===== src/rtl/multicore_processor.sv =====
// SIMD accumulator processor: a single controller (PC, IR, FSM) steps CORE_COUNT
// identical datapath cores in lockstep against synchronous instruction/data memories.
module multicore_processor #(
    parameter int REG_WIDTH           = 12,
    parameter int INS_WIDTH           = 8,
    parameter int CORE_COUNT          = 3,
    parameter int DATA_MEM_ADDR_WIDTH = 12,
    parameter int INS_MEM_ADDR_WIDTH  = 8
) (
    input  logic                            clk,
    input  logic                            rstN,
    input  logic                            startN,
    input  logic [REG_WIDTH*CORE_COUNT-1:0] ProcessorDataIn,
    input  logic [INS_WIDTH-1:0]            InsMemOut,
    output logic [REG_WIDTH*CORE_COUNT-1:0] ProcessorDataOut,
    output logic [INS_MEM_ADDR_WIDTH-1:0]   insMemAddr,
    output logic [DATA_MEM_ADDR_WIDTH-1:0]  dataMemAddr,
    output logic                            DataMemWrEn,
    output logic                            done,
    output logic                            ready
);

    localparam int MASTER = CORE_COUNT - 1;

    localparam logic [3:0] S_IDLE       = 4'd0;
    localparam logic [3:0] S_FETCH      = 4'd1;
    localparam logic [3:0] S_FETCH_WAIT = 4'd2;
    localparam logic [3:0] S_EXEC       = 4'd3;
    localparam logic [3:0] S_OPND       = 4'd4;
    localparam logic [3:0] S_OPND_WAIT  = 4'd5;
    localparam logic [3:0] S_LOAD       = 4'd6;
    localparam logic [3:0] S_LOAD_WAIT  = 4'd7;
    localparam logic [3:0] S_DONE       = 4'd8;

    localparam logic [INS_WIDTH-1:0] OP_ENDOP  = 'h01;
    localparam logic [INS_WIDTH-1:0] OP_CLAC   = 'h02;
    localparam logic [INS_WIDTH-1:0] OP_LDAC   = 'h03;
    localparam logic [INS_WIDTH-1:0] OP_STAC   = 'h04;
    localparam logic [INS_WIDTH-1:0] OP_MVACAR = 'h05;
    localparam logic [INS_WIDTH-1:0] OP_MVACR  = 'h06;
    localparam logic [INS_WIDTH-1:0] OP_MVRAC  = 'h07;
    localparam logic [INS_WIDTH-1:0] OP_MVACTR = 'h08;
    localparam logic [INS_WIDTH-1:0] OP_MVTRAC = 'h09;
    localparam logic [INS_WIDTH-1:0] OP_ADD    = 'h0A;
    localparam logic [INS_WIDTH-1:0] OP_SUB    = 'h0B;
    localparam logic [INS_WIDTH-1:0] OP_MUL    = 'h0C;
    localparam logic [INS_WIDTH-1:0] OP_INCAC  = 'h0D;
    localparam logic [INS_WIDTH-1:0] OP_INCAR  = 'h0E;
    localparam logic [INS_WIDTH-1:0] OP_LDCID  = 'h0F;
    localparam logic [INS_WIDTH-1:0] OP_JUMP   = 'h10;
    localparam logic [INS_WIDTH-1:0] OP_JMPZ   = 'h11;
    localparam logic [INS_WIDTH-1:0] OP_JMPNZ  = 'h12;
    localparam logic [INS_WIDTH-1:0] OP_LDIM   = 'h13;

    logic [3:0]                    state_q, state_d;
    logic [INS_MEM_ADDR_WIDTH-1:0] pc_q, pc_d;
    logic [INS_WIDTH-1:0]          ir_q, ir_d;
    logic [REG_WIDTH-1:0]          ac_q [CORE_COUNT];
    logic [REG_WIDTH-1:0]          ac_d [CORE_COUNT];
    logic [REG_WIDTH-1:0]          r_q  [CORE_COUNT];
    logic [REG_WIDTH-1:0]          r_d  [CORE_COUNT];
    logic [REG_WIDTH-1:0]          tr_q [CORE_COUNT];
    logic [REG_WIDTH-1:0]          tr_d [CORE_COUNT];
    logic [REG_WIDTH-1:0]          ar_q [CORE_COUNT];
    logic [REG_WIDTH-1:0]          ar_d [CORE_COUNT];
    logic [CORE_COUNT-1:0]         z_q, z_d;
    logic                          acWr;

    always_comb begin
        state_d = state_q;
        pc_d    = pc_q;
        ir_d    = ir_q;
        ac_d    = ac_q;
        r_d     = r_q;
        tr_d    = tr_q;
        ar_d    = ar_q;
        z_d     = z_q;
        acWr    = 1'b0;
        case (state_q)
            S_IDLE, S_DONE: begin
                if (!startN) begin
                    pc_d    = '0;
                    state_d = S_FETCH;
                end
            end
            S_FETCH: state_d = S_FETCH_WAIT;
            S_FETCH_WAIT: begin
                ir_d    = InsMemOut;
                pc_d    = pc_q + 1'b1;
                state_d = S_EXEC;
            end
            S_EXEC: begin
                case (ir_q)
                    OP_ENDOP:                             state_d = S_DONE;
                    OP_LDAC:                              state_d = S_LOAD;
                    OP_JUMP, OP_JMPZ, OP_JMPNZ, OP_LDIM:  state_d = S_OPND;
                    default:                              state_d = S_FETCH;
                endcase
                for (int k = 0; k < CORE_COUNT; k++) begin
                    case (ir_q)
                        OP_CLAC:   begin ac_d[k] = '0;                   acWr = 1'b1; end
                        OP_MVACAR: ar_d[k] = ac_q[k];
                        OP_MVACR:  r_d[k]  = ac_q[k];
                        OP_MVRAC:  begin ac_d[k] = r_q[k];               acWr = 1'b1; end
                        OP_MVACTR: tr_d[k] = ac_q[k];
                        OP_MVTRAC: begin ac_d[k] = tr_q[k];              acWr = 1'b1; end
                        OP_ADD:    begin ac_d[k] = ac_q[k] + r_q[k];     acWr = 1'b1; end
                        OP_SUB:    begin ac_d[k] = ac_q[k] - r_q[k];     acWr = 1'b1; end
                        OP_MUL:    begin ac_d[k] = ac_q[k] * r_q[k];     acWr = 1'b1; end
                        OP_INCAC:  begin ac_d[k] = ac_q[k] + 1'b1;       acWr = 1'b1; end
                        OP_INCAR:  ar_d[k] = ar_q[k] + 1'b1;
                        OP_LDCID:  begin ac_d[k] = REG_WIDTH'(k);        acWr = 1'b1; end
                        default:   ;
                    endcase
                end
            end
            S_OPND: state_d = S_OPND_WAIT;
            S_OPND_WAIT: begin
                pc_d    = pc_q + 1'b1;
                state_d = S_FETCH;
                // Conditional jumps look only at the master core's Z flag.
                case (ir_q)
                    OP_JUMP:  pc_d = INS_MEM_ADDR_WIDTH'(InsMemOut);
                    OP_JMPZ:  if (z_q[MASTER])  pc_d = INS_MEM_ADDR_WIDTH'(InsMemOut);
                    OP_JMPNZ: if (!z_q[MASTER]) pc_d = INS_MEM_ADDR_WIDTH'(InsMemOut);
                    OP_LDIM: begin
                        for (int k = 0; k < CORE_COUNT; k++)
                            ac_d[k] = {{(REG_WIDTH-INS_WIDTH){1'b0}}, InsMemOut};
                        acWr = 1'b1;
                    end
                    default: ;
                endcase
            end
            S_LOAD: state_d = S_LOAD_WAIT;
            S_LOAD_WAIT: begin
                for (int k = 0; k < CORE_COUNT; k++)
                    ac_d[k] = ProcessorDataIn[(CORE_COUNT-k)*REG_WIDTH-1 -: REG_WIDTH];
                acWr    = 1'b1;
                state_d = S_FETCH;
            end
            default: state_d = S_IDLE;
        endcase
        if (acWr) begin
            for (int k = 0; k < CORE_COUNT; k++)
                z_d[k] = (ac_d[k] == '0);
        end
    end

    always_ff @(posedge clk or negedge rstN) begin
        if (!rstN) begin
            state_q <= S_IDLE;
            pc_q    <= '0;
            ir_q    <= '0;
            ac_q    <= '{default: '0};
            r_q     <= '{default: '0};
            tr_q    <= '{default: '0};
            ar_q    <= '{default: '0};
            z_q     <= '0;
        end else begin
            state_q <= state_d;
            pc_q    <= pc_d;
            ir_q    <= ir_d;
            ac_q    <= ac_d;
            r_q     <= r_d;
            tr_q    <= tr_d;
            ar_q    <= ar_d;
            z_q     <= z_d;
        end
    end

    // Core 0 occupies the most significant lane of the data word.
    always_comb begin
        ProcessorDataOut = '0;
        for (int k = 0; k < CORE_COUNT; k++)
            ProcessorDataOut[(CORE_COUNT-k)*REG_WIDTH-1 -: REG_WIDTH] = ac_q[k];
    end

    assign insMemAddr  = pc_q;
    assign dataMemAddr = ar_q[MASTER][DATA_MEM_ADDR_WIDTH-1:0];
    assign DataMemWrEn = (state_q == S_EXEC) && (ir_q == OP_STAC);
    assign done        = (state_q == S_DONE);
    assign ready       = (state_q == S_IDLE) || (state_q == S_DONE);

endmodule


===== config.mk =====
export PLATFORM = ihp-sg13g2
export DESIGN_NAME = multicore_processor
export DESIGN_NICKNAME = d
export VERILOG_FILES = /design/src/rtl/multicore_processor.sv
export SDC_FILE = /design/constraint.sdc
export NUM_CORES = 1
export LEC_CHECK = 0
export ABC_AREA = 1
export BUFFER_PORTS_ARGS = -buffer_cell sg13g2_buf_2
export CORE_MARGIN = 18
export CORE_UTILIZATION = 64
export CTS_CLUSTER_SIZE = 5
export DETAILED_ROUTE_END_ITERATION = 8
export HOLD_SLACK_MARGIN = 0.12
export PLACE_DENSITY_LB_ADDON = 0.3
export REMOVE_ABC_BUFFERS = 1
export SETUP_SLACK_MARGIN = 0.2
export SYNTH_ARGS = -nofsm -noshare
export SYNTH_HDL_FRONTEND = slang
export SYNTH_SLANG_ARGS = --single-unit

===== constraint.sdc =====
create_clock -name clk -period 3 [get_ports clk]
set_input_delay 0.9 -clock clk [delete_from_list [all_inputs] [get_ports clk]]
set_output_delay 0.9 -clock clk [all_outputs]
set_load 0.02 [all_outputs]

===== ihp-sg13g2_excerpts/config.mk =====
# Excerpt of ihp-sg13g2/config.mk
# A value set with ?= is a default, which the design's own settings replace.
export DONT_USE_CELLS += \
sg13g2_lgcp_1 \
sg13g2_sighold \
sg13g2_slgcp_1 \
sg13g2_dfrbp_2
export CORE_MARGIN ?= 17.5
export PLACE_DENSITY ?= 0.65
export MIN_ROUTING_LAYER    ?= Metal2
export MAX_ROUTING_LAYER    ?= Metal5

===== ihp-sg13g2_excerpts/tech.lef =====
# Excerpt of ihp-sg13g2/lef/sg13g2_tech.lef
LAYER Metal1
  TYPE ROUTING ;
  DIRECTION HORIZONTAL ;
  PITCH 0.42 ;
  WIDTH 0.16 ;
END Metal1
LAYER Metal2
  TYPE ROUTING ;
  DIRECTION VERTICAL ;
  PITCH 0.48 ;
  WIDTH 0.20 ;
END Metal2
LAYER Metal3
  TYPE ROUTING ;
  DIRECTION HORIZONTAL ;
  PITCH 0.42 ;
  WIDTH 0.20 ;
END Metal3
LAYER Metal4
  TYPE ROUTING ;
  DIRECTION VERTICAL ;
  PITCH 0.48 ;
  WIDTH 0.20 ;
END Metal4
LAYER Metal5
  TYPE ROUTING ;
  DIRECTION HORIZONTAL ;
  PITCH 0.42 ;
  WIDTH 0.20 ;
END Metal5
# Excerpt of ihp-sg13g2/lef/sg13g2_stdcell.lef
SITE CoreSite
  CLASS CORE ;
  SIZE 0.48 BY 3.78 ;
END CoreSite

===== ihp-sg13g2_excerpts/setRC.tcl =====
# Excerpt of ihp-sg13g2/setRC.tcl
# Resistance in kohm and capacitance in pF, per um of wire. Final timing uses extracted values instead.
set_layer_rc -layer Metal2 -resistance 2.53519E-03 -capacitance 1.69121E-04
set_layer_rc -layer Metal3 -resistance 1.54329E-03 -capacitance 1.82832E-04
set_layer_rc -layer Metal4 -resistance 6.31424E-04 -capacitance 1.66454E-04
set_layer_rc -layer Metal5 -resistance 6.84051E-04 -capacitance 8.57431E-05
set_wire_rc -signal -resistance 2.07259E-03 -capacitance 1.73072E-04
set_wire_rc -clock -resistance 2.48603E-03 -capacitance 1.44812E-04

===== ihp-sg13g2_excerpts/cells.lib =====
/* An excerpt, not the whole library; the values are those that the flow read. It holds, for a
   selection of cell families, the type with the most instances after synthesis of run 1. It also
   covers part of the worst setup path after synthesis of run 1. Some of that path's arcs have their
   delay table, in full. Everything else is left out. */
/* ihp-sg13g2/lib/sg13g2_stdcell_typ_1p20V_25C.lib */
library (sg13g2_stdcell_typ_1p20V_25C) {
  delay_model : table_lookup;
  capacitive_load_unit (1,pf);
  leakage_power_unit : "1pW";
  time_unit : "1ns";
  voltage_unit : "1V";
  nom_temperature : 25;
  nom_voltage : 1.2;
  operating_conditions (sg13g2_stdcell_typ_1p20V_25C) {
    process : 1;
    temperature : 25;
    voltage : 1.2;
  }
  lu_table_template (TIMING_DELAY_7x7ds1) {
    variable_1 : input_net_transition;
    variable_2 : total_output_net_capacitance;
  }
  cell (sg13g2_dfrbpq_1) {
    area : 48.9888;
    pin (Q) {
      direction : "output";
      function : "IQ";
      timing () {
        related_pin : "CLK";
        timing_sense : non_unate;
        timing_type : rising_edge;
        cell_rise (TIMING_DELAY_7x7ds1) {
          index_1 ("0.0186, 0.0966, 0.174, 0.3294, 0.6408, 1.263, 2.5074");
          index_2 ("0.001, 0.0234, 0.039, 0.0648, 0.108, 0.18, 0.3");
          values ( \
            "0.156312, 0.221556, 0.264872, 0.336742, 0.456284, 0.655461, 0.98727", \
            "0.193883, 0.259702, 0.303134, 0.374646, 0.494267, 0.693571, 1.02603", \
            "0.219552, 0.28525, 0.328671, 0.400172, 0.519756, 0.718981, 1.05283", \
            "0.258003, 0.323679, 0.367198, 0.438686, 0.558207, 0.75734, 1.0894", \
            "0.313349, 0.378983, 0.422406, 0.494019, 0.613563, 0.812697, 1.14462", \
            "0.389671, 0.455303, 0.498808, 0.570266, 0.689911, 0.889149, 1.22102", \
            "0.492522, 0.55849, 0.601935, 0.673454, 0.793027, 0.992345, 1.32417" \
          );
        }
      }
    }
    pin (CLK) {
      direction : "input";
      capacitance : 0.00276968;
      rise_capacitance : 0.00296935;
      fall_capacitance : 0.00253673;
    }
    pin (D) {
      direction : "input";
      capacitance : 0.00141962;
      rise_capacitance : 0.00140953;
      fall_capacitance : 0.00142972;
    }
    pin (RESET_B) {
      direction : "input";
      capacitance : 0.00508666;
      rise_capacitance : 0.00509659;
      fall_capacitance : 0.00507838;
    }
    ff (IQ,IQN) {
      clear : "RESET_B'";
      clocked_on : "CLK";
      next_state : "D";
    }
  }
  cell (sg13g2_inv_1) {
    area : 5.4432;
    cell_leakage_power : 63.0032;
    pin (Y) {
      direction : "output";
      function : "!(A)";
    }
    pin (A) {
      direction : "input";
      capacitance : 0.00286745;
      rise_capacitance : 0.0029192;
      fall_capacitance : 0.00281571;
    }
  }
  cell (sg13g2_nand2_1) {
    area : 7.2576;
    cell_leakage_power : 81.2456;
    pin (Y) {
      direction : "output";
      function : "!(A*B)";
    }
    pin (A) {
      direction : "input";
      capacitance : 0.00288593;
      rise_capacitance : 0.00292764;
      fall_capacitance : 0.00284422;
    }
    pin (B) {
      direction : "input";
      capacitance : 0.00297812;
      rise_capacitance : 0.00309603;
      fall_capacitance : 0.0028602;
    }
  }
  cell (sg13g2_nand3_1) {
    area : 9.072;
    pin (Y) {
      direction : "output";
      function : "!(A*B*C)";
      timing () {
        related_pin : "A";
        timing_sense : negative_unate;
        timing_type : combinational;
        cell_rise (TIMING_DELAY_7x7ds1) {
          index_1 ("0.0186, 0.0966, 0.174, 0.3294, 0.6408, 1.263, 2.5074");
          index_2 ("0.001, 0.0234, 0.039, 0.0648, 0.108, 0.18, 0.3");
          values ( \
            "0.0256186, 0.0893872, 0.132626, 0.204086, 0.323584, 0.523091, 0.854981", \
            "0.0492942, 0.132368, 0.176997, 0.248766, 0.368561, 0.568178, 0.900278", \
            "0.0610425, 0.166523, 0.216295, 0.290763, 0.410918, 0.610094, 0.942383", \
            "0.0764684, 0.219743, 0.282208, 0.3685, 0.496372, 0.6983, 1.03041", \
            "0.093772, 0.296743, 0.380926, 0.493789, 0.64748, 0.868578, 1.20932", \
            "0.109851, 0.394886, 0.516224, 0.669968, 0.874703, 1.14801, 1.53438", \
            "0.116703, 0.512206, 0.685813, 0.909425, 1.19502, 1.56868, 2.06045" \
          );
        }
      }
    }
    pin (A) {
      direction : "input";
      capacitance : 0.00287977;
      rise_capacitance : 0.00291574;
      fall_capacitance : 0.0028438;
    }
    pin (B) {
      direction : "input";
      capacitance : 0.00300949;
      rise_capacitance : 0.00311491;
      fall_capacitance : 0.00290407;
    }
    pin (C) {
      direction : "input";
      capacitance : 0.00297917;
      rise_capacitance : 0.00310025;
      fall_capacitance : 0.00285809;
    }
  }
  cell (sg13g2_nor2_1) {
    area : 7.2576;
    cell_leakage_power : 82.9235;
    pin (Y) {
      direction : "output";
      function : "!(A+B)";
    }
    pin (A) {
      direction : "input";
      capacitance : 0.00304068;
      rise_capacitance : 0.00301218;
      fall_capacitance : 0.00306918;
    }
    pin (B) {
      direction : "input";
      capacitance : 0.00291906;
      rise_capacitance : 0.00299277;
      fall_capacitance : 0.00284534;
    }
  }
  cell (sg13g2_o21ai_1) {
    area : 9.072;
    cell_leakage_power : 126.64;
    pin (Y) {
      direction : "output";
      function : "!((A1+A2)*B1)";
    }
    pin (A1) {
      direction : "input";
      capacitance : 0.00337155;
      rise_capacitance : 0.00346418;
      fall_capacitance : 0.00327892;
    }
    pin (A2) {
      direction : "input";
      capacitance : 0.0033406;
      rise_capacitance : 0.00352754;
      fall_capacitance : 0.00315366;
    }
    pin (B1) {
      direction : "input";
      capacitance : 0.00320963;
      rise_capacitance : 0.00329962;
      fall_capacitance : 0.00311964;
    }
  }
  cell (sg13g2_xnor2_1) {
    area : 14.5152;
    cell_leakage_power : 194.767;
    pin (Y) {
      direction : "output";
      function : "!(A^B)";
    }
    pin (A) {
      direction : "input";
      capacitance : 0.00562179;
      rise_capacitance : 0.00565498;
      fall_capacitance : 0.0055886;
    }
    pin (B) {
      direction : "input";
      capacitance : 0.00508831;
      rise_capacitance : 0.00510961;
      fall_capacitance : 0.00506701;
    }
  }
}

* Cells and area after synthesis of run 1, for the excerpt's cell types
** Cells by type
- nand2_1 :: number 633, area 4594.1 µm²
- inv_1 :: number 313, area 1703.7 µm²
- xnor2_1 :: number 227, area 3295.0 µm²
- nor2_1 :: number 209, area 1516.8 µm²
- o21ai_1 :: number 198, area 1796.3 µm²
- dfrbpq_1 :: number 141, area 6907.4 µm²
- nand3_1 :: number 139, area 1261.0 µm²
- types not in the excerpt (27) :: number 790, area 8540.0 µm²
- all cells :: number 2650, area 29614.2 µm²

* Slew, load and delay along the worst setup path after synthesis of run 1
OpenSTA, ideal clock, no wires.
** Start of the path
- Path type :: reg2reg
- Launch clock arrival :: 0.0000 ns
** Arcs
- dfrbpq_1 :: timing arc CLK -> Q, edges rise -> rise, input slew 0.0000 ns, output load 0.0299 pF, cell delay 0.2304 ns
- buf_4 :: timing arc A -> X, edges rise -> rise, input slew 0.1290 ns, output load 0.0309 pF, cell delay 0.1500 ns
- nand2_1 :: timing arc B -> Y, edges rise -> fall, input slew 0.0515 ns, output load 0.0079 pF, cell delay 0.0757 ns
- xnor2_1 :: timing arc B -> Y, edges fall -> rise, input slew 0.0611 ns, output load 0.0075 pF, cell delay 0.1021 ns
- xnor2_1 :: timing arc B -> Y, edges rise -> rise, input slew 0.0966 ns, output load 0.0081 pF, cell delay 0.1220 ns
- xnor2_1 :: timing arc B -> Y, edges rise -> rise, input slew 0.1062 ns, output load 0.0081 pF, cell delay 0.1246 ns
- xnor2_1 :: timing arc B -> Y, edges rise -> rise, input slew 0.1076 ns, output load 0.0075 pF, cell delay 0.1232 ns
- xor2_1 :: timing arc B -> X, edges rise -> rise, input slew 0.1033 ns, output load 0.0110 pF, cell delay 0.1665 ns
- xnor2_1 :: timing arc B -> Y, edges rise -> rise, input slew 0.1233 ns, output load 0.0052 pF, cell delay 0.1206 ns
- xor2_1 :: timing arc B -> X, edges rise -> rise, input slew 0.0889 ns, output load 0.0081 pF, cell delay 0.1445 ns
- xnor2_1 :: timing arc B -> Y, edges rise -> rise, input slew 0.1003 ns, output load 0.0081 pF, cell delay 0.1230 ns
- xnor2_1 :: timing arc B -> Y, edges rise -> rise, input slew 0.1067 ns, output load 0.0082 pF, cell delay 0.1253 ns
- xnor2_1 :: timing arc B -> Y, edges rise -> rise, input slew 0.1089 ns, output load 0.0054 pF, cell delay 0.1171 ns
- nand2_1 :: timing arc B -> Y, edges rise -> fall, input slew 0.0876 ns, output load 0.0084 pF, cell delay 0.0910 ns
- nand2_2 :: timing arc A -> Y, edges fall -> rise, input slew 0.0652 ns, output load 0.0087 pF, cell delay 0.0450 ns
- nand2_2 :: timing arc A -> Y, edges rise -> fall, input slew 0.0377 ns, output load 0.0077 pF, cell delay 0.0484 ns
- nand2_2 :: timing arc A -> Y, edges fall -> rise, input slew 0.0454 ns, output load 0.0087 pF, cell delay 0.0393 ns
- nand2_2 :: timing arc A -> Y, edges rise -> fall, input slew 0.0377 ns, output load 0.0086 pF, cell delay 0.0503 ns
- nand2_1 :: timing arc A -> Y, edges fall -> rise, input slew 0.0475 ns, output load 0.0029 pF, cell delay 0.0367 ns
- nand2_1 :: timing arc A -> Y, edges rise -> fall, input slew 0.0329 ns, output load 0.0028 pF, cell delay 0.0423 ns
- nand3_1 :: timing arc A -> Y, edges fall -> rise, input slew 0.0364 ns, output load 0.0029 pF, cell delay 0.0369 ns
- nand3_1 :: timing arc A -> Y, edges rise -> fall, input slew 0.0470 ns, output load 0.0055 pF, cell delay 0.0814 ns
- nand2_2 :: timing arc A -> Y, edges fall -> rise, input slew 0.0755 ns, output load 0.0057 pF, cell delay 0.0425 ns
- nand2_2 :: timing arc A -> Y, edges rise -> fall, input slew 0.0331 ns, output load 0.0014 pF, cell delay 0.0326 ns
** At the end point
- Arrival :: 2.2716 ns
- Data required time :: 2.8800 ns
- Slack :: 0.6084 ns

==> impl_table.tex, run 1 <==
\begin{tabular}{lr}
\hline
Metric & Value \\
\hline
\multicolumn{2}{l}{\textbf{Run status}} \\
\quad Run status & complete, but fails checks \\
\quad Failing checks & fanout limit \\
\multicolumn{2}{l}{\textbf{CTS}} \\
\quad Number of clock sinks seen by CTS & 141 \\
\quad Clock network latency to the later pin of the worst-skew pair & $\sim$0.38 ns \\
\quad Clock tree from TritonCTS & done \\
\quad Total clock buffers created by CTS & 49 \\
\quad H-tree levels & 5 \\
\quad Clock transition at the register clock pins on the worst setup and hold paths after CTS & 0.03 ns \\
\quad CTS Root Buffer Type & sg13g2\_buf\_8 \\
\quad CTS max path bufs & 3 \\
\multicolumn{2}{l}{\textbf{STA}} \\
\quad Final critical path time including I/O delays and setup & 2.79 ns \\
\quad Worst hold slack across all endpoints & 0.291 ns \\
\quad Setup repair after global routing missed its margin & yes \\
\quad Final worst path period share & about 93\% \\
\quad Number of pins exceeding their max-slew limit in the final report & 0 \\
\quad Worst-margin pin slew & 0.526 ns \\
\quad Maximum clock skew at final layout & roughly 0.015 ns \\
\quad Total count of hold-check failures in the final report & 0 \\
\quad Max frequency & 359 MHz \\
\quad Final setup vio count & 0 \\
\quad Final total negative setup slack & 0 ns \\
\quad Normalized max-slew margin & 79.0\% \\
\quad Pins over their fanout limit & 1 \\
\quad Post-layout worst setup margin & approximately 0.21 ns \\
\multicolumn{2}{l}{\textbf{Worst setup path}} \\
\quad Worst EP required & 3.25 ns \\
\quad Reg-to-reg startpoint & ProcessorDataOut[15] \\
\quad Worst EP arrival & 3.03 ns \\
\quad Nature of the critical path startpoint & flop \\
\quad Type of the worst setup path & reg -> reg \\
\quad Most repeated library cell on the critical path & sg13g2\_xnor2\_1 \\
\quad Crit Reg-Reg Endpoint & ProcessorDataOut[21] \\
\quad Number of buffers and inverters on the critical path & 1 \\
\quad Crit path largest cell delay & $\sim$0.22 ns \\
\quad Worst setup EP type & flop \\
\quad Maximum fanout along the worst path & 5 \\
\quad Number of cell instances on the worst register-to-register path & 20 \\
\quad Worst R2R Setup Slack & $\sim$0.21 ns \\
\quad Max stage delay cell, worst path & sg13g2\_dfrbpq\_2 \\
\quad Cell chain of the critical path & buf\_4 > nand2\_2 > xnor2\_1 > xnor2\_1 > xnor2\_1 > xnor2\_1 > xor2\_1 > xnor2\_1 > xor2\_1 > xnor2\_1 > xnor2\_1 > xnor2\_1 > nand2\_1 > nand2\_2 > nand2\_2 > nor2b\_2 > a21oi\_1 > a21oi\_1 > a21oi\_1 > o21ai\_1 \\
\quad CP delay by family, top & XOR/XNOR gates \\
\multicolumn{2}{l}{\textbf{Drt}} \\
\quad DRC violations left & 0 \\
\quad Via count & 18900 \\
\quad Final ANT Viol Nets & 0 \\
\quad Violation count after the first detailed-routing iteration & around 1500 \\
\quad Initial DRT Pass Iterations & 5 \\
\quad Routed wire per std cell & 25.3 µm \\
\quad Total wirelength of the detailed-routed design & 75400 µm \\
\quad DR vias/cell & $\sim$6.3 \\
\multicolumn{2}{l}{\textbf{Pwr}} \\
\quad Max IR drop VDD & 23.9 mV \\
\quad Part of the power in the clock network & about an eighth \\
\quad Sw frac & 45.3\% \\
\quad Part of the total power dissipated in combinational logic & 64.5\% \\
\quad Part of the total power dissipated in sequential elements & about 23\% \\
\quad Static leakage power & 948 nW \\
\quad Total power divided by cell area & between 500 and 600 nW/µm² \\
\quad Total internal power & roughly 0.010 W \\
\quad Net switching power of the design & 0.00856 W \\
\multicolumn{2}{l}{\textbf{Hold path}} \\
\quad Startpoint of the lowest-slack hold path & tr\_q[3] \\
\quad Path category of the worst min-delay check & reg -> reg \\
\quad Number of instances on the worst hold path & 2 \\
\quad Endpoint with the worst hold slack & tr\_q[3] \\
\multicolumn{2}{l}{\textbf{Logic synthesis}} \\
\quad Synthesized netlist cell count & 2650 \\
\quad Synth top cells by count & sg13g2\_nand2\_1 (633), sg13g2\_inv\_1 (313), sg13g2\_xnor2\_1 (227) \\
\quad Top FF cell, synth & sg13g2\_dfrbpq\_1 \\
\quad Yosys reg bits & 141 \\
\quad Share of the yosys chip area belonging to registers & 23.3\% \\
\quad Post-synthesis cell type count & 34 \\
\quad Combined area of all synthesized cells & 29600 µm² \\
\quad Top cell type by total area after synthesis & sg13g2\_dfrbpq\_1 \\
\quad Leading cell type by number of instances after synthesis & sg13g2\_nand2\_1 \\
\quad Synth area leaders & sg13g2\_dfrbpq\_1 (23\%), sg13g2\_nand2\_1 (16\%), sg13g2\_xnor2\_1 (11\%) \\
\quad Mean Syn Cell Area & 11.2 µm² \\
\quad Area share of the largest cell type after synthesis & 23.3\% \\
\quad Yosys synthesis warning count & 1 \\
\multicolumn{2}{l}{\textbf{Placement}} \\
\quad Detailed-placement wirelength estimate & 57800 µm \\
\quad Cell area after placement & around 30000 µm² \\
\quad \# port buffers & $\sim$110 \\
\quad RePlAce Congestion & 0.537 \\
\quad Placement Setup Slack & 0.114 ns \\
\multicolumn{2}{l}{\textbf{Floorplanning}} \\
\quad Placeable Area & $\sim$45000 µm² \\
\quad Standard-cell rows & 56 \\
\quad Chip Width & roughly 250 µm \\
\quad Die Area & 63100 µm² \\
\quad Initial core utilization & 65.2\% \\
\quad Number of well taps & 0 \\
\quad Num ports & $\sim$110 \\
\quad Die Height & around 250 µm \\
\multicolumn{2}{l}{\textbf{Global routing}} \\
\quad Sum of overflow across all layers after global routing & 0 \\
\quad First-pass GRT wire length & 111000 µm \\
\quad Global Route Usage Sum & 14.9\% \\
\quad Number of global-route vias before repair & 16900 \\
\quad Maximum number of pins on one net before global-route repair & 17 \\
\quad Antenna violations before repair & 0 \\
\multicolumn{2}{l}{\textbf{Cells and area}} \\
\quad Sequential cell area & 6970 µm² \\
\quad Layout Nets & 3011 \\
\quad Cell area after layout & 33300 µm² \\
\quad P\&R area growth vs syn & 12.5\% \\
\quad Antenna diode count & 0 \\
\quad \# fillers & 2240 \\
\quad Multi-input logic area & 19300 µm² \\
\quad Util after Layout & 73.4\% \\
\quad Share of layout cells above drive strength 1 & 12.2\% \\
\multicolumn{2}{l}{\textbf{Flow run}} \\
\quad Number of maximum-capacitance violations & 0 \\
\hline
\end{tabular}
## routing by layer
| metal | GRT usage (%) | routed length, µm | vias to the layer above |
|---|---|---|---|
| Metal5 | 0.105 | 376 | - |
| Metal2 | 35.3 | 34600 | 8535 |
| Metal1 | - | - | 9135 |
| Metal3 | 24.0 | 32700 | 1192 |
| Metal4 | 1.20 | 7690 | 29 |
## cell type report
cell class                      count  share of cell area (%)
Clock buffer                       49                    4.51
Clock inverter                     13                   0.212
Inverter                          319                    5.31
Multi-Input combinational cell   2019                    58.0
Sequential cell                   141                    20.9
Timing Repair Buffer              434                    11.0
## registers in the layout, indices dropped and copies added (netlist names)
signal	cells
ProcessorDataOut	36
dataMemAddr	12
insMemAddr	8
ir_q	8
r_q	36
state_q	4
tr_q	36
z_q	1
## tightest hold or removal path, cell delays in order, from the launching register on
cell	delay, ns
sg13g2_dfrbpq_1	0.18
sg13g2_nand2_1	0.04
sg13g2_o21ai_1	0.04
## per-stage QoR
stage          power [W]  std cells
3_5_place_dp      0.0151       2767
2_1_floorplan     0.0124       2479
5_1_grt           0.0201       2975
3_3_place_gp      0.0147       2767
6_report          0.0189       2975
4_1_cts           0.0175       2834
## cells by family (layout without fill, tap and decap cells)
logic type / after synthesis / after routing / synth area share [%]
multiplexers: 1 / 1 / 0.0613
AND/OR/NAND/NOR: 1253 / 1253 / 34.1
buffers and inverters: 490 / 815 / 12.1
AO/OA/AOI/OAI: 442 / 442 / 14.5
XOR/XNOR: 323 / 323 / 15.8
flip-flops: 141 / 141 / 23.3
## worst max path at each step
stage,startpoint,end,slack [ns],cells after the start
floorplan,state_q[0],r_q[0],-0.24,5
global placement,ir_q[6],ProcessorDataOut[23],0.21,25
detailed placement,ir_q[7],ProcessorDataOut[23],0.11,26
CTS,r_q[0],z_q[2],0.21,26
global route,ProcessorDataOut[15],ProcessorDataOut[23],0.05,23
finish,ProcessorDataOut[15],ProcessorDataOut[21],0.21,20
## timing repair
action	in CTS	in global routing
gates resized for setup	7	144
pin swaps	5	118
endpoints found under the setup margin	4	12
setup buffers	5	141
gates cloned	0	0
hold buffers	0	0
## placed cells by master, fill, tap and decap left out, types with 3 or more instances in the layout
cell type        instances
sg13g2_a21o_1           16
sg13g2_and3_1            3
sg13g2_buf_4             7
sg13g2_nor2_1          201
sg13g2_xor2_1           96
sg13g2_nand2_2          75
sg13g2_a22oi_1          59
sg13g2_buf_1           279
sg13g2_nand2b_1         59
sg13g2_nor3_1           18
sg13g2_a21oi_2           9
sg13g2_dfrbpq_2         33
sg13g2_buf_2           134
sg13g2_buf_8            47
sg13g2_or2_1            10
sg13g2_and2_1           21
sg13g2_buf_16           16
sg13g2_nand2_1         603
sg13g2_nand3_1         139
sg13g2_a221oi_1         23
sg13g2_dfrbpq_1        108
sg13g2_o21ai_1         198
sg13g2_nor2b_1          42
sg13g2_inv_2            12
sg13g2_inv_1           318
sg13g2_nand2b_2          5
sg13g2_nand3b_1         20
sg13g2_a21oi_1         137
sg13g2_nand4_1          32
sg13g2_xnor2_1         227
sg13g2_nor2_2           14
sg13g2_nor2b_2           7
## power by group through the flow
| stage | registers, W | clock network [W] | logic [W] |
|---|---|---|---|
| detailed placement | 0.00434 | 0 | 0.0107 |
| finish | 0.00439 | 0.00232 | 0.0122 |
| floorplan | 0.00445 | 0 | 0.00800 |
| global placement | 0.00431 | 0 | 0.0104 |
| global route | 0.00446 | 0.00239 | 0.0133 |
| CTS | 0.00432 | 0.00230 | 0.0108 |
No activity file was read; power rests on OpenSTA's default activity.
==> inputs of run 2 (changes only) <==
ABC_AREA = 0   (was 1)
CORE_UTILIZATION = 65   (was 64)
==> impl_table.tex, run 2 <==
\begin{tabular}{lr}
\hline
Metric & Value \\
\hline
\multicolumn{2}{l}{\textbf{Run status}} \\
\quad Run status & complete, but fails checks \\
\quad Failing checks & fanout limit, setup timing \\
\multicolumn{2}{l}{\textbf{Logic synthesis}} \\
\quad Synth area leaders & sg13g2\_dfrbpq\_1 (21\%), sg13g2\_xnor2\_1 (14\%), sg13g2\_nand2\_1 (9.9\%) \\
\quad Yosys synthesis warning count & 1 \\
\quad Combined area of all synthesized cells & 32600 µm² \\
\quad Top FF cell, synth & sg13g2\_dfrbpq\_1 \\
\quad Leading cell type by number of instances after synthesis & sg13g2\_nand2\_1 \\
\quad Mean Syn Cell Area & 12.4 µm² \\
\quad Top cell type by total area after synthesis & sg13g2\_dfrbpq\_1 \\
\quad Share of the yosys chip area belonging to registers & between 20\% and 30\% \\
\quad Area share of the largest cell type after synthesis & 21.2\% \\
\quad Post-synthesis cell type count & 35 \\
\quad Synthesized netlist cell count & 2635 \\
\quad Yosys reg bits & 141 \\
\quad Synth top cells by count & sg13g2\_nand2\_1 (443), sg13g2\_xnor2\_1 (310), sg13g2\_o21ai\_1 (255) \\
\multicolumn{2}{l}{\textbf{CTS}} \\
\quad H-tree levels & 5 \\
\quad Clock transition at the register clock pins on the worst setup and hold paths after CTS & 0.03 ns \\
\quad CTS Root Buffer Type & sg13g2\_buf\_8 \\
\quad Total clock buffers created by CTS & 49 \\
\quad Number of clock sinks seen by CTS & 141 \\
\quad Clock tree from TritonCTS & done \\
\quad Clock network latency to the later pin of the worst-skew pair & between 0.3 and 0.4 ns \\
\quad CTS max path bufs & 3 \\
\multicolumn{2}{l}{\textbf{Drt}} \\
\quad Total wirelength of the detailed-routed design & 85000 µm \\
\quad Routed wire per std cell & 28.2 µm \\
\quad Final ANT Viol Nets & 0 \\
\quad Via count & a little over 20000 \\
\quad DR vias/cell & $\sim$7 \\
\quad Violation count after the first detailed-routing iteration & 2000 \\
\quad Initial DRT Pass Iterations & 5 \\
\quad DRC violations left & 0 \\
\multicolumn{2}{l}{\textbf{Floorplanning}} \\
\quad Num ports & around 110 \\
\quad Placeable Area & 49900 µm² \\
\quad Initial core utilization & 65.4\% \\
\quad Number of well taps & 0 \\
\quad Die Height & 260 µm \\
\quad Die Area & $\sim$68000 µm² \\
\quad Chip Width & 260 µm \\
\quad Standard-cell rows & 59 \\
\multicolumn{2}{l}{\textbf{Worst setup path}} \\
\quad Max stage delay cell, worst path & sg13g2\_or4\_1 \\
\quad Nature of the critical path startpoint & flop \\
\quad Worst EP required & 3.25 ns \\
\quad Reg-to-reg startpoint & ir\_q[7] \\
\quad Number of cell instances on the worst register-to-register path & 28 \\
\quad Worst R2R Setup Slack & -0.13 ns \\
\quad Worst EP arrival & 3.38 ns \\
\quad Worst setup EP type & flop \\
\quad Most repeated library cell on the critical path & sg13g2\_buf\_1 \\
\quad Crit Reg-Reg Endpoint & ProcessorDataOut[15] \\
\quad Type of the worst setup path & reg -> reg \\
\quad Crit path largest cell delay & around 0.31 ns \\
\quad Maximum fanout along the worst path & 4 \\
\multicolumn{2}{l}{\textbf{Cells and area}} \\
\quad Most common library cell in the layout ignoring fill and taps & sg13g2\_nand2\_1 \\
\quad \# fillers & between 2000 and 2500 \\
\quad Sequential cell area & 6960 µm² \\
\quad Util after Layout & 73.9\% \\
\quad Share of layout cells above drive strength 1 & 11.9\% \\
\quad Antenna diode count & 0 \\
\quad Non-Filler Instances & 3010 \\
\quad Multi-input logic area & roughly 23000 µm² \\
\quad Layout Nets & 3046 \\
\quad P\&R area growth vs syn & 12.9\% \\
\quad Commonest cells after routing, fill and taps aside & sg13g2\_nand2\_1 (433), sg13g2\_buf\_1 (408), sg13g2\_xnor2\_1 (310) \\
\multicolumn{2}{l}{\textbf{Global routing}} \\
\quad First-pass GRT wire length & 127000 µm \\
\quad Number of global-route vias before repair & 18900 \\
\quad Sum of overflow across all layers after global routing & 0 \\
\quad Antenna violations before repair & 0 \\
\quad Metal4 usage & 2.31\% \\
\quad Routing usage on Metal3 & 22.8\% \\
\quad Most crowded layer after global routing & Metal2 \\
\quad Maximum number of pins on one net before global-route repair & 17 \\
\quad Global Route Usage Sum & 15.4\% \\
\quad Grt Metal2 use & just under 40\% \\
\multicolumn{2}{l}{\textbf{Pwr}} \\
\quad Static leakage power & 1040 nW \\
\quad Max IR drop VDD & 9.33 mV \\
\quad Total power divided by cell area & $\sim$260 nW/µm² \\
\multicolumn{2}{l}{\textbf{STA}} \\
\quad Final setup vio count & 6 \\
\quad Maximum clock skew at final layout & around 0.023 ns \\
\quad Normalized max-slew margin & 67.8\% \\
\quad Number of pins exceeding their max-slew limit in the final report & 0 \\
\quad Post-layout worst setup margin & -0.131 ns \\
\quad Setup repair after global routing missed its margin & yes \\
\quad Final worst path period share & 104\% \\
\quad Worst-margin pin slew & 0.808 ns \\
\quad Final critical path time including I/O delays and setup & 3.13 ns \\
\quad Pins over their fanout limit & 1 \\
\quad Max frequency & 319 MHz \\
\quad Total count of hold-check failures in the final report & 0 \\
\multicolumn{2}{l}{\textbf{Hold path}} \\
\quad Startpoint of the lowest-slack hold path & dataMemAddr[4] \\
\quad Number of instances on the worst hold path & 2 \\
\quad Path category of the worst min-delay check & reg -> reg \\
\quad Endpoint with the worst hold slack & dataMemAddr[4] \\
\multicolumn{2}{l}{\textbf{Placement}} \\
\quad Placement Setup Slack & -0.0883 ns \\
\quad \# port buffers & around 110 \\
\quad RePlAce Congestion & 0.530 \\
\quad Number of placed instances with taps included & 2740 \\
\quad Detailed-placement wirelength estimate & 61500 µm \\
\multicolumn{2}{l}{\textbf{Flow run}} \\
\quad Number of maximum-capacitance violations & 0 \\
\hline
\end{tabular}
==> run 2: changes by cell type in the layout (fill, tap and decap cells not counted), moves of 62 or more <==
cell	delta
sg13g2_a221oi_1	+65
sg13g2_nand3_1	-95
sg13g2_buf_1	+129
sg13g2_nand2_1	-170
sg13g2_xnor2_1	+83
sg13g2_mux2_1	+92
sg13g2_nand2_2	-62
sg13g2_inv_1	-237
==> run 2: how the worst max path moves through the flow <==
stage	end	startpoint	slack [ns]	cells past startpoint
after floorplan	z_q[2]	ir_q[0]	-0.53	17
after global placement	z_q[2]	ir_q[6]	-0.004	18
after detailed placement	ProcessorDataOut[23]	ir_q[6]	-0.09	18
after CTS	ProcessorDataOut[23]	r_q[16]	0.19	19
after global routing	z_q[2]	ir_q[4]	-0.27	21
final	ProcessorDataOut[15]	ir_q[7]	-0.13	28
==> run 2: power breakdown <==
part	internal, W	switching, W
logic	0.00139	0.00230
clock network	0.00159	0.000751
registers	0.00313	0.000359
total	0.00611	0.00341
==> run 2: layer usage <==
layer	part of all wire (%)	routed length (µm)	vias up
Metal1	-	-	9695
Metal2	46	39100	9414
Metal3	41	34600	1614
Metal4	13	11000	66
Metal5	0.45	384	-
==> run 2: timing repair <==
item,in CTS,in global routing
endpoints found under the setup margin,9,11
endpoints found under the hold margin,0,0
hold buffers,0,0
setup buffers,129,79
pin swaps,108,108
gates resized for setup,83,74
==> run 2: cells by family (layout without fill, tap and decap cells) <==
group	count (synthesis)	count (layout)	synth area share (%)
AO/OA/AOI/OAI	572	572	18.2
XOR/XNOR	400	400	17.8
flip-flops	141	141	21.2
multiplexers	96	96	5.52
buffers and inverters	361	736	9.79
AND/OR/NAND/NOR	1065	1065	27.5
==> run 2: through the flow <==
step	instance area (µm²)	hold WS, ns	total power (W)	TNS, ns
6_report	36800	0.302	0.00953	-0.473
4_1_cts	35900	0.304	0.00923	0
3_3_place_gp	33000	0.279	0.00660	-0.00391
3_5_place_dp	33000	0.297	0.00669	-0.254
2_1_floorplan	29800	0.274	0.00536	-32.51
5_1_grt	36800	0.324	0.00991	-1.70
==> run 2: worst max-delay path: cells and delay by family, from the launching register on <==
| kind | cells | cell delay [ns] |
|---|---|---|
| XOR/XNOR | 1 | 0.11 |
| AND/OR/NAND/NOR | 4 | 0.56 |
| buffers and inverters | 19 | 1.47 |
| flip-flops | 1 | 0.20 |
| AO/OA/AOI/OAI | 4 | 0.68 |
==> run 2: area by class of cell <==
cell class | instances | area share [%]
clock buffers | 49 | 4.08
clock inverters | 13 | 0.192
inverters | 68 | 1.00
multi-input cells | 2133 | 62.1
flip-flops and latches | 141 | 18.9
repair buffers | 606 | 13.7
==> inputs of run 3 (changes only) <==
CORE_UTILIZATION = 58   (was 65)
clock period = 2.52 ns   (was 3 ns; I/O delays follow)
==> impl_table.tex, run 3 (synthesized netlist as in run 2, its figures left out) <==
\begin{tabular}{lr}
\hline
Metric & Value \\
\hline
\multicolumn{2}{l}{\textbf{Floorplanning}} \\
\quad Die Height & 273 µm \\
\quad Die Area & 74600 µm² \\
\quad Standard-cell rows & 62 \\
\quad Placeable Area & 55500 µm² \\
\quad Initial core utilization & 58.8\% \\
\quad Number of well taps & 0 \\
\quad Chip Width & approximately 270 µm \\
\quad Num ports & about 110 \\
\multicolumn{2}{l}{\textbf{Global routing}} \\
\quad First-pass GRT wire length & 140000 µm \\
\quad Global Route Usage Sum & 15.7\% \\
\quad Sum of overflow across all layers after global routing & 0 \\
\quad Antenna violations before repair & 0 \\
\quad Number of global-route vias before repair & 20700 \\
\quad Maximum number of pins on one net before global-route repair & 17 \\
\multicolumn{2}{l}{\textbf{Cells and area}} \\
\quad Share of layout cells above drive strength 1 & 12.7\% \\
\quad Layout Nets & 3550 \\
\quad Commonest cells after routing, fill and taps aside & sg13g2\_buf\_1 (847), sg13g2\_nand2\_1 (421), sg13g2\_xnor2\_1 (310) \\
\quad Most common library cell in the layout ignoring fill and taps & sg13g2\_buf\_1 \\
\quad Antenna diode count & 0 \\
\quad Non-Filler Instances & 3514 \\
\quad \# fillers & 2591 \\
\quad Multi-input logic area & 23000 µm² \\
\quad P\&R area growth vs syn & 25.3\% \\
\quad Sequential cell area & 6970 µm² \\
\multicolumn{2}{l}{\textbf{Run status}} \\
\quad Run status & complete, but fails checks \\
\quad Failing checks & fanout limit, setup timing \\
\multicolumn{2}{l}{\textbf{CTS}} \\
\quad CTS Root Buffer Type & sg13g2\_buf\_8 \\
\quad Clock network latency to the later pin of the worst-skew pair & 0.38 ns \\
\quad H-tree levels & 5 \\
\quad Total clock buffers created by CTS & 49 \\
\quad Clock transition at the register clock pins on the worst setup and hold paths after CTS & 0.03 ns \\
\quad Number of clock sinks seen by CTS & around 140 \\
\quad CTS max path bufs & 3 \\
\quad Clock tree from TritonCTS & done \\
\multicolumn{2}{l}{\textbf{STA}} \\
\quad Total count of hold-check failures in the final report & 0 \\
\quad Maximum clock skew at final layout & 0.0101 ns \\
\quad Number of pins exceeding their max-slew limit in the final report & 0 \\
\quad Final critical path time including I/O delays and setup & 3.23 ns \\
\quad Final setup vio count & 20 \\
\quad Max frequency & between 300 and 400 MHz \\
\quad Final worst path period share & 128\% \\
\quad Pins over their fanout limit & 1 \\
\quad Post-layout worst setup margin & -0.707 ns \\
\quad Worst-margin pin slew & 0.834 ns \\
\quad Setup repair after global routing missed its margin & yes \\
\quad Worst hold slack across all endpoints & 0.307 ns \\
\quad Final total negative setup slack & -6.27 ns \\
\quad Normalized max-slew margin & between 60\% and 70\% \\
\multicolumn{2}{l}{\textbf{Drt}} \\
\quad Total wirelength of the detailed-routed design & 94000 µm \\
\quad Violation count after the first detailed-routing iteration & 2058 \\
\quad Via count & 22900 \\
\quad Final ANT Viol Nets & 0 \\
\quad DR vias/cell & 6.51 \\
\quad Initial DRT Pass Iterations & 5 \\
\quad DRC violations left & 0 \\
\quad Routed wire per std cell & 26.8 µm \\
\multicolumn{2}{l}{\textbf{Worst setup path}} \\
\quad Most repeated library cell on the critical path & sg13g2\_buf\_1 \\
\quad Reg-to-reg startpoint & ir\_q[4] \\
\quad Worst EP required & approximately 2.8 ns \\
\quad Max stage delay cell, worst path & sg13g2\_dfrbpq\_2 \\
\quad CP delay by family, top & buffers and inverters \\
\quad Worst setup EP type & flop \\
\quad Nature of the critical path startpoint & flop \\
\quad Worst EP arrival & 3.48 ns \\
\quad Number of buffers and inverters on the critical path & 24 \\
\quad Crit path largest cell delay & 0.19 ns \\
\quad Type of the worst setup path & reg -> reg \\
\quad Maximum fanout along the worst path & 3 \\
\quad Timing startpoint of the critical path & ir\_q[4] \\
\multicolumn{2}{l}{\textbf{Hold path}} \\
\quad Startpoint of the lowest-slack hold path & dataMemAddr[8] \\
\quad Path category of the worst min-delay check & reg -> reg \\
\multicolumn{2}{l}{\textbf{Placement}} \\
\quad Placement Setup Slack & -0.370 ns \\
\quad Detailed-placement wirelength estimate & about 70000 µm \\
\quad Number of placed instances with taps included & 3273 \\
\quad \# port buffers & 105 \\
\quad RePlAce Congestion & 0.572 \\
\multicolumn{2}{l}{\textbf{Pwr}} \\
\quad Total power divided by cell area & 293 nW/µm² \\
\quad Static leakage power & roughly 1200 nW \\
\quad Max IR drop VDD & 7.50 mV \\
\multicolumn{2}{l}{\textbf{Flow run}} \\
\quad Number of maximum-capacitance violations & 0 \\
\hline
\end{tabular}
[run 3: changes by cell type in the layout (fill, tap and decap cells not counted), sizes merged]
cell | before | now
buf | 655 | 1159
[run 3: cell type report]
| type | instances | share of cell area (%) |
|---|---|---|
| Multi-Input combinational cell | 2133 | 56.2 |
| Timing Repair Buffer | 1110 | 22.0 |
| Sequential cell | 141 | 17.0 |
| Clock buffer | 49 | 3.68 |
| Inverter | 68 | 0.905 |
| Clock inverter | 13 | 0.173 |
[run 3: final timing paths]
kind	slack [ns]	cells after the start	to
min in group asynchronous	0.64	1	ProcessorDataOut[8]
hold / removal	0.31	2	dataMemAddr[8]
max in group asynchronous	1.17	4	ProcessorDataOut[22]
setup / recovery	-0.71	32	ProcessorDataOut[27]
setup reg to reg	-0.71	32	ProcessorDataOut[27]
hold reg to reg	0.31	2	dataMemAddr[8]
[run 3: metal layers]
metal	global-route usage (%)	wire (µm)	part of all wire [%]
Metal3	22.1	36100	38
Metal4	2.58	13700	15
Metal2	40.2	43600	46
Metal5	0.0558	656	0.70
[run 3: timing repair]
action | 4_1_cts | 5_1_grt
resized for setup | 129 | 69
setup buffers | 116 | 63
hold buffers | 0 | 0
setup endpoints to repair | 18 | 36
pin swaps | 133 | 119
gates cloned | 0 | 0
[run 3: power by group]
part	internal (W)	switching (W)
Sequential	0.00374	0.000384
Combinational	0.00201	0.00301
Clock	0.00190	0.000928
Total	0.00764	0.00432
[run 3: through the flow]
step | area [µm²] | power, W | utilization [%]
2_1_floorplan | 29800 | 0.00638 | -
3_3_place_gp | 37100 | 0.00834 | 66.9
3_5_place_dp | 37100 | 0.00851 | 66.9
4_1_cts | 40100 | 0.0116 | 72.3
5_1_grt | 40900 | 0.0124 | 73.7
6_report | 40900 | 0.0120 | 73.7
[run 3: worst register-to-register path, delay by kind of cell (launching register included)]
family | cells | stage delay (ns)
buf+inv | 24 | 1.97
simple gates | 3 | 0.32
flops | 1 | 0.19
xor+xnor | 1 | 0.09
compound gates | 4 | 0.55
